`config.mk`:
```
export PLATFORM = ihp-sg13g2
export DESIGN_NAME = sram_bus_arbiter
export DESIGN_NICKNAME = d
export VERILOG_FILES = /design/src/rtl/sram_bus_arbiter.sv
export SDC_FILE = /design/constraint.sdc
export NUM_CORES = 1
export LEC_CHECK = 0
export BUFFER_PORTS_ARGS = -buffer_cell sg13g2_buf_2
export CORE_UTILIZATION = 30
export DETAILED_ROUTE_END_ITERATION = 16
export HOLD_SLACK_MARGIN = 0.05
export PLACE_DENSITY = 0.9
export SYNTH_ARGS = -nofsm -noshare
export SYNTH_HDL_FRONTEND = slang
export SYNTH_SLANG_ARGS = --single-unit
```
`constraint.sdc`:
```
create_clock -name clk -period 1.45 [get_ports clk]
set_clock_uncertainty 0.1 [all_clocks]
set_input_delay 0.29 -clock clk [delete_from_list [all_inputs] [get_ports clk]]
set_output_delay 0.29 -clock clk [all_outputs]
set_load 0.05 [all_outputs]
```
`src/rtl/sram_bus_arbiter.sv`:
```
// -----------------------------------------------------------------------------
// sram_bus_arbiter
//
// Purpose:
//   Shares one SRAM-like memory port between instruction fetch (inst_*) and
//   execute-stage data access (data_*). One address phase is granted per cycle.
//   Every accepted address pushes its owner into a small owner FIFO, and each
//   in-order mem_data_ok is routed back to the requester at the FIFO head.
//
// Parameters:
//   OUTSTANDING  max accepted-but-unanswered transactions (owner FIFO depth, 1..4)
//
// Ports:
//   clk, resetn                       clock, synchronous active-low reset
//   inst_req/addr                     fetch request (read only)
//   inst_addr_ok/data_ok/rdata        fetch handshake back to the fetch stage
//   data_req/wr/size/addr/wen/wdata   data request from the execute stage
//   data_addr_ok/data_ok/rdata        data handshake back to the execute stage
//   mem_req/wr/size/addr/wen/wdata    request to the memory / AXI bridge
//   mem_addr_ok/data_ok/rdata         memory handshake (responses strictly in order)
//
// Build option:
//   ARB_RR_EN  when defined, ties in IDLE are broken round-robin using a 1-bit
//              last-granted register (reset to data, so inst wins the first tie).
//              When undefined, data always beats inst.
// -----------------------------------------------------------------------------
module sram_bus_arbiter #(
    parameter int OUTSTANDING = 2
) (
    input  logic        clk,
    input  logic        resetn,
    // instruction fetch side
    input  logic        inst_req,
    input  logic [31:0] inst_addr,
    output logic        inst_addr_ok,
    output logic        inst_data_ok,
    output logic [31:0] inst_rdata,
    // data access side
    input  logic        data_req,
    input  logic        data_wr,
    input  logic [1:0]  data_size,
    input  logic [31:0] data_addr,
    input  logic [3:0]  data_wen,
    input  logic [31:0] data_wdata,
    output logic        data_addr_ok,
    output logic        data_data_ok,
    output logic [31:0] data_rdata,
    // memory side
    output logic        mem_req,
    output logic        mem_wr,
    output logic [1:0]  mem_size,
    output logic [31:0] mem_addr,
    output logic [3:0]  mem_wen,
    output logic [31:0] mem_wdata,
    input  logic        mem_addr_ok,
    input  logic        mem_data_ok,
    input  logic [31:0] mem_rdata
);

    localparam int PTR_W = (OUTSTANDING > 1) ? $clog2(OUTSTANDING) : 1;
    localparam int CNT_W = $clog2(OUTSTANDING + 1);
    localparam logic [CNT_W-1:0] DEPTH    = CNT_W'(OUTSTANDING);
    localparam logic [PTR_W-1:0] LAST_PTR = PTR_W'(OUTSTANDING - 1);

    typedef enum logic [1:0] {
        IDLE   = 2'd0,
        HOLD_I = 2'd1,
        HOLD_D = 2'd2
    } state_t;

    state_t            state_q, state_d;
    logic              out_en_q;
    logic              en;
    logic              idle_pick_data;
    logic              grant_data;
    logic              grant_req;
    logic              accept;
    logic              pop;
    logic              fifo_full;
    logic              fifo_empty;
    logic              head_data;
    logic [PTR_W-1:0]  wr_ptr_q, wr_ptr_d;
    logic [PTR_W-1:0]  rd_ptr_q, rd_ptr_d;
    logic [CNT_W-1:0]  count_q, count_d;
    logic              owner_q [OUTSTANDING];   // 1 = data owns the slot
    logic [OUTSTANDING-1:0] slot_we;

    // Outputs are forced quiet while reset is asserted and for one cycle after
    // release, so stale requests cannot slip through before the FIFO is clean.
    always_ff @(posedge clk) begin
        if (!resetn) begin
            out_en_q <= 1'b0;
        end else begin
            out_en_q <= 1'b1;
        end
    end

    assign en = resetn & out_en_q;

    // ------------------------------------------------------------------
    // Priority choice used only in IDLE
    // ------------------------------------------------------------------
`ifdef ARB_RR_EN
    logic last_data_q, last_data_d;

    always_comb begin
        if (inst_req && data_req) begin
            idle_pick_data = ~last_data_q;
        end else begin
            idle_pick_data = data_req;
        end
    end

    assign last_data_d = accept ? grant_data : last_data_q;

    always_ff @(posedge clk) begin
        if (!resetn) begin
            last_data_q <= 1'b1;
        end else begin
            last_data_q <= last_data_d;
        end
    end
`else
    // Data wins any tie; with no data request the inst side is offered.
    assign idle_pick_data = data_req;
`endif

    // ------------------------------------------------------------------
    // Grant FSM: state register
    // ------------------------------------------------------------------
    always_ff @(posedge clk) begin
        if (!resetn) begin
            state_q <= IDLE;
        end else begin
            state_q <= state_d;
        end
    end

    // ------------------------------------------------------------------
    // Grant FSM: next state
    // ------------------------------------------------------------------
    always_comb begin
        state_d = state_q;
        case (state_q)
            IDLE: begin
                // Offered but not taken: lock onto that requester.
                if (mem_req && !mem_addr_ok) begin
                    state_d = grant_data ? HOLD_D : HOLD_I;
                end
            end
            HOLD_I: begin
                if (accept || !inst_req) begin
                    state_d = IDLE;
                end
            end
            HOLD_D: begin
                if (accept || !data_req) begin
                    state_d = IDLE;
                end
            end
            default: state_d = IDLE;
        endcase
    end

    // ------------------------------------------------------------------
    // Grant FSM: outputs (grant select and memory payload mux)
    // ------------------------------------------------------------------
    always_comb begin
        case (state_q)
            HOLD_I:  grant_data = 1'b0;
            HOLD_D:  grant_data = 1'b1;
            default: grant_data = idle_pick_data;
        endcase

        grant_req = grant_data ? data_req : inst_req;
        // A full FIFO blocks the request even if a pop lands this cycle.
        mem_req   = en & grant_req & ~fifo_full;

        mem_wr    = grant_data & data_wr;
        mem_size  = grant_data ? data_size  : 2'd2;
        mem_addr  = grant_data ? data_addr  : inst_addr;
        mem_wen   = grant_data ? data_wen   : 4'b0000;
        mem_wdata = grant_data ? data_wdata : 32'd0;

        inst_addr_ok = mem_addr_ok & mem_req & ~grant_data;
        data_addr_ok = mem_addr_ok & mem_req &  grant_data;
    end

    assign accept = mem_req & mem_addr_ok;

    // ------------------------------------------------------------------
    // Owner FIFO
    // ------------------------------------------------------------------
    assign fifo_full  = (count_q == DEPTH);
    assign fifo_empty = (count_q == '0);
    assign head_data  = owner_q[rd_ptr_q];

    // Responses with nothing outstanding are stray and simply dropped.
    assign pop = en & mem_data_ok & ~fifo_empty;

    // Routing uses the head as it stands before any same-cycle push.
    assign inst_data_ok = pop & ~head_data;
    assign data_data_ok = pop &  head_data;
    assign inst_rdata   = mem_rdata;
    assign data_rdata   = mem_rdata;

    always_comb begin
        wr_ptr_d = wr_ptr_q;
        rd_ptr_d = rd_ptr_q;
        count_d  = count_q;
        if (accept) begin
            wr_ptr_d = (wr_ptr_q == LAST_PTR) ? '0 : wr_ptr_q + PTR_W'(1);
        end
        if (pop) begin
            rd_ptr_d = (rd_ptr_q == LAST_PTR) ? '0 : rd_ptr_q + PTR_W'(1);
        end
        case ({accept, pop})
            2'b10:   count_d = count_q + CNT_W'(1);
            2'b01:   count_d = count_q - CNT_W'(1);
            default: count_d = count_q;
        endcase
    end

    always_ff @(posedge clk) begin
        if (!resetn) begin
            wr_ptr_q <= '0;
            rd_ptr_q <= '0;
            count_q  <= '0;
        end else begin
            wr_ptr_q <= wr_ptr_d;
            rd_ptr_q <= rd_ptr_d;
            count_q  <= count_d;
        end
    end

    genvar gi;
    generate
        for (gi = 0; gi < OUTSTANDING; gi++) begin : g_slot
            assign slot_we[gi] = accept & (wr_ptr_q == PTR_W'(gi));
        end
    endgenerate

    // Slot contents need no reset: they are only read while counted valid.
    always_ff @(posedge clk) begin
        for (int i = 0; i < OUTSTANDING; i++) begin
            if (slot_we[i]) begin
                owner_q[i] <= grant_data;
            end
        end
    end

endmodule

```
==> run summary, run 1 <==
# nets final -> 516
Min Hold Slack -> 0.164 ns
Routed len/inst -> 33.5 um
Iter 0 DRT Violations -> 164
Wl on Metal2 -> 7130 um
Fin crit period -> 1.58 ns
Final max-slew violation count -> 0
Setup slack after layout -> -0.127 ns
Clk pin slew, worst setup/hold paths -> 0.04 ns
Yosys cell types -> 27
Sequential share of the synthesized area -> 18.8%
Synth area leaders -> mux2_1, dfrbpq_1, buf_1, and2_1, buf_2
Fmax -> 0.634 GHz
Max-fanout violation count -> 0
Drt first pass iters -> 4
Metal4 wire len -> 449 um
Die Y -> 128 um
Grt ovf -> 0
Syn Area/Cell -> 12.0 um^2
Synthesized flop and latch total -> 10
Clk Latency, worst-skew pair -> 0.17 ns
Cell row count -> 24
Path category of the worst min-delay check -> input pin to flip-flop
N_diodes -> 0
RSZ-0062 raised after global routing -> yes
WL Metal3 -> 4900 um
TritonCTS clock tree -> done
Initial antenna violation count -> 0
Area grow syn2layout -> 109%
TritonCTS buffer count -> 3
Violated checks -> setup timing
Slew headroom -> 92.9%
Synthesized cell area -> 2610 um^2
Area of the core -> 8400 um^2
Crit start category -> flip-flop
Die area -> 16500 um^2
Setup Viol. Count Final -> 70
Via count -> 1950
Filler cells -> 419
Root Driver -> buf_4
Initial core utilization -> 31.1%
Number of global-route vias before repair -> 2048
Maximum buffer depth of the clock tree -> 2
MaxCap Viol Count -> 0
Commonest non-fill, non-tap cell in the layout -> buf_2
Final Hold Fails -> 0
Total Routing Usage GR -> 9.84%
Status -> finished with violations
Vias per inst -> 5.23
Crit path DAT -> 1.19 ns
Pwr Density -> 273 nW/um^2
Proportion of layout cells with a drive suffix above 1 -> 59.0%
Largest net degree at the start of global routing -> 10
Io pins -> 281
H-tree levels -> 1
Syn Inst Count -> 217
Leak Pwr -> 259 nW
Post-layout util -> 65.0%
Share of Yosys cell area claimed by the top area cell type -> 25.0%
Die X -> 128 um
Clk sinks -> 10
Prevailing post-synth register cell -> dfrbpq_1
Worst endpoint required time -> 1.06 ns
Most frequent cells in the layout -> buf_2, buf_8, mux2_1, and2_1, buf_4
Remaining DRCs -> 0
Critical path fanouts, max -> 8
Detailed Place HPWL -> 9920 um
Endpoint class of the critical path -> primary output
Final cycle utilization of the critical path -> 109%
Largest area contributor in the netlist -> mux2_1
Crit Path Category -> flip-flop to primary output
First-pass GRT wire length -> 17000 um
Slew @ Worst Pin -> 0.178 ns
Port Buf Inserts -> 184
Remaining antenna violation count after routing -> 0
Number of synthesis warnings -> 1
Well Taps -> 0
Routability-driven placement congestion ratio -> 0.618
Peak supply drop -> 2.37 mV
Final wirelength -> 12500 um
[layer usage]
metal,global-route usage [%],vias up,share of wire [%]
Metal4,0.930,4,3.6
Metal3,14.1,62,39
Metal5,0,-,0.040
Metal1,-,964,-
Metal2,25.8,920,57
[stage by stage]
step / setup slack [ns] / cells / setup TNS, ns / power (mW) / area [um^2]
after floorplan: 0.00508 / 226 / 0 / 1.01 / 2680
after global placement: -0.141 / 362 / -7.37 / 1.09 / 4100
after detailed placement: -0.176 / 362 / -9.25 / 1.10 / 4100
after CTS: -0.0940 / 369 / -3.00 / 1.43 / 5150
after global routing: -0.213 / 373 / -11.11 / 1.55 / 5460
final: -0.127 / 373 / -5.50 / 1.49 / 5460
[sequential cells by signal (all words and copies together) (netlist names), named ones only]
name,flops
wr_ptr_q,1
owner_q,2
count_q,2
state_q,2
out_en_q,1
rd_ptr_q,1
[kinds of logic (layout without fill, tap and decap cells)]
family	Yosys count	count (layout)	share of synthesized area, %
buf+inv	79	226	23.0
simple gates	76	76	27.0
mux	36	36	25.0
compound gates	14	14	5.42
flops	10	10	18.8
other cells	1	10	0.278
xor+xnor	1	1	0.556
[timing repair]
action / 4_1_cts / 5_1_grt
setup endpoints to repair: 73 / 74
gates resized for setup: 132 / 37
hold buffers: 0 / 0
pin swaps: 15 / 21
cloned: 0 / 0
setup buffers: 5 / 4
[critical path, cell delays in order (launching register included)]
cell      delay, ns
dfrbpq_1       0.19
inv_2          0.04
a21o_1         0.11
o21ai_1        0.06
buf_4          0.16
buf_16         0.10
buf_16         0.08
mux2_1         0.18
buf_8          0.10
[cell usage after synthesis (all sizes together), types with 2 or more instances]
library cell,count
nand2,5
nor2,6
nor2b,2
mux2,36
dfrbpq,10
and3,2
and2,41
a21oi,5
nand2b,3
nand4,5
nand3,4
buf,73
a21o,4
inv,6
nor4,3
o21ai,5
[final timing paths]
path / start / endpoint / slack [ns] / cells past startpoint
hold / removal: resetn / out_en_q / 0.16 / 1
hold reg to reg: wr_ptr_q / wr_ptr_q / 0.21 / 2
setup reg to reg: count_q[0] / owner_q[1] / 0.28 / 5
setup / recovery: state_q[1] / mem_addr[1] / -0.13 / 8
[power by group]
part,switching [mW],internal [mW],total [mW]
logic,0.449,0.502,0.951
clock network,0.0564,0.0758,0.132
registers,0.00855,0.401,0.409
total,0.514,0.978,1.49
[final cells by class]
type | count | area (um^2) | area share, %
Timing Repair Buffer | 217 | 3270 | 59.9
Multi-Input combinational cell | 127 | 1550 | 28.3
Sequential cell | 10 | 492 | 9.01
Tie cell | 10 | 72.6 | 1.33
Clock buffer | 3 | 43.5 | 0.798
Inverter | 6 | 36.3 | 0.665
No activity file was read; power rests on OpenSTA's default activity.
==> run 2, diff against run 1 <==
clock period = 1.7 ns   (was 1.45 ns; I/O delays follow)
==> run summary, run 2 (synthesis results as in run 1) <==
Status -> completed
Clk sinks -> 10 (unchanged)
H-tree levels -> 1 (unchanged)
Io pins -> 281 (unchanged)
Critical path fanouts, max -> 7 (-1)
Metal2 Use GR -> 21.5% (-4.3 points)
Largest net degree at the start of global routing -> 9 (-1)
Pwr Density -> 244 nW/um^2 (-11%)
Fmax -> 0.598 GHz
Via count -> 1884 (-3.4%)
Clock power share -> 9.9% (+1.0 points)
Drt first pass iters -> 4 (unchanged)
Slowest-stage cell, CP -> mux2_1
Die area -> 16500 um^2 (unchanged)
Root Driver -> buf_4
Endpoint class of the critical path -> primary output
Remaining antenna violation count after routing -> 0 (unchanged)
Slew headroom -> 91.9% (-1.0 points)
Worst hold start -> wr_ptr_q
Crit Path Category -> input pin to primary output
Worst path bufs/invs -> 7 (+2)
TritonCTS buffer count -> 3 (unchanged)
Worst flop-to-flop path endpoint -> owner_q[1]
Hold EP -> wr_ptr_q
Area grow syn2layout -> 80.6%
Area of the core -> 8400 um^2 (unchanged)
R2r setup slk -> 0.50 ns (+0.22 ns)
Detailed Place HPWL -> 9940 um (+0.18%)
Total Routing Usage GR -> 8.82% (-1.0 points)
Final cycle utilization of the critical path -> 98.4%
RSZ-0062 raised after global routing -> yes
Crit start category -> input pin
Final Hold Fails -> 0 (unchanged)
Psw -> 0.417 mW (-19%)
Comb power frac -> 59.8% (-3.9 points)
Grt ovf -> 0 (unchanged)
Initial antenna violation count -> 0 (unchanged)
Metal3 Use GR -> 13.6% (-0.51 points)
Slew @ Worst Pin -> 0.203 ns (+0.0257 ns)
Remaining DRCs -> 0 (unchanged)
Leak Pwr -> 281 nW (+8.7%)
Crit path DAT -> 1.23 ns (+0.04 ns)
Clk Latency, worst-skew pair -> 0.17 ns (about the same)
TritonCTS clock tree -> done
Maximum buffer depth of the clock tree -> 2 (unchanged)
Clk pin slew, worst setup/hold paths -> 0.04 ns (about the same)
Setup Viol. Count Final -> 0 (-100%)
Routability-driven placement congestion ratio -> 0.625 (+1.2%)
Die Y -> 128 um (unchanged)
Well Taps -> 0 (unchanged)
Post-layout util -> 56.2% (-8.8 points)
Fin crit period -> 1.67 ns
Hold depth -> 2 (+1)
Min Hold Slack -> 0.197 ns (+0.0339 ns)
Commonest non-fill, non-tap cell in the layout -> buf_2
Die X -> 128 um (unchanged)
Design Power -> 1.15 mW (-23%)
Sum of negative setup slack -> 0 ns (+5.50 ns)
Port Buf Inserts -> 184 (unchanged)
First-pass GRT wire length -> 15600 um (-8.5%)
Crit path top cell by count -> buf_8
Setup slack after layout -> 0.0275 ns (+0.154 ns)
Internal power -> 0.734 mW (-25%)
Routed len/inst -> 32.0 um (-4.3%)
Worst R2R Start -> count_q[0]
N_diodes -> 0 (unchanged)
Final wirelength -> 11700 um (-6.1%)
Sw frac -> 36.2% (+1.8 points)
Biggest regs -> count_q x2, owner_q x2, state_q x2
Final max-slew violation count -> 0 (unchanged)
Initial core utilization -> 31.1% (unchanged)
# nets final -> 509 (-1.4%)
CP Cell Sequence -> buf_8 -> inv_4 -> a21o_1 -> o21ai_1 -> buf_2 -> buf_8 -> buf_16 -> buf_16 -> mux2_1 -> buf_8
Iter 0 DRT Violations -> 154 (-6.1%)
Pre-CTS WS -> -0.117 ns (+0.0586 ns)
Gr busiest metal -> Metal2
Max-fanout violation count -> 0 (unchanged)
Vias per inst -> 5.15 (-1.5%)
Reg2reg path depth -> 4 (-1)
Worst endpoint required time -> 1.26 ns (+0.20 ns)
Cell row count -> 24 (unchanged)
Sequential share of power -> 30.3% (+2.9 points)
Path category of the worst min-delay check -> flip-flop to flip-flop
Number of global-route vias before repair -> 2021 (-1.3%)
Hold Buf Count CTS -> 0 (unchanged)
Proportion of layout cells with a drive suffix above 1 -> 57.9% (-1.1 points)
Slowest stage delay, CP -> 0.19 ns (about the same)
Most frequent cells in the layout -> buf_2, and2_1, buf_4, mux2_1, buf_8
MaxCap Viol Count -> 0 (unchanged)
Peak supply drop -> 2.15 mV (-9.2%)
Top cell family by delay on the critical path -> buffers and inverters
Metal4 Track Usage GR -> 1.19% (+0.26 points)
## run 2: cell count changes in the layout (fill, tap and decap cells not counted), moves of 3 or more
| cell | delta |
|---|---|
| buf_16 | -7 |
| buf_8 | -33 |
| and2_2 | -3 |
| and2_1 | +3 |
| buf_4 | +11 |
| buf_2 | +26 |
| buf_1 | -4 |
## run 2: cell type report
cell class	instances	area [um^2]
Sequential cell	10	494
Tie cell	10	72.6
Multi-Input combinational cell	127	1530
Clock buffer	3	43.5
Inverter	6	43.5
Fill cell	467	3690
Timing Repair Buffer	210	2540
## run 2: per-layer routing
layer | routed length (um) | vias up
Metal1 | - | 949
Metal2 | 6570 | 882
Metal3 | 4750 | 53
Metal4 | 403 | 0
Metal5 | 0 | -
## run 2: through the flow
step / instances / instance area [um^2]
floorplan: 226 / 2680
global placement: 353 / 4010
detailed placement: 354 / 4020
CTS: 364 / 4180
global route: 366 / 4720
finish: 366 / 4720
## run 2: tightest hold or removal path: cells and delay by family (launching register included)
family	cells	cell delay, ns
simple gates	1	0.04
compound gates	1	0.05
flops	1	0.18
## run 2: repair_timing
item / in CTS / in global routing
pin swaps: 1 / 2
setup buffers: 7 / 3
setup endpoints to repair: 29 / 61
resized for setup: 16 / 71
## run 2: worst max path at each step
stage / from / to / slack (ns) / cells after the start
finish: data_req / mem_addr[1] / 0.03 / 10
global route: state_q[1] / mem_wdata[30] / -0.03 / 9
CTS: data_req / mem_addr[27] / 0.0005 / 9
detailed placement: data_req / mem_wdata[31] / -0.12 / 9
global placement: data_req / mem_addr[20] / -0.0009 / 8
floorplan: data_req / inst_addr_ok / 0.16 / 6
## run 2: power by group through the flow
stage	Sequential [mW]	Clock, mW	Combinational [mW]
final	0.349	0.114	0.689
after global routing	0.351	0.127	0.721
after CTS	0.348	0.117	0.598
after detailed placement	0.352	0	0.579
after global placement	0.352	0	0.569
after floorplan	0.350	0	0.514
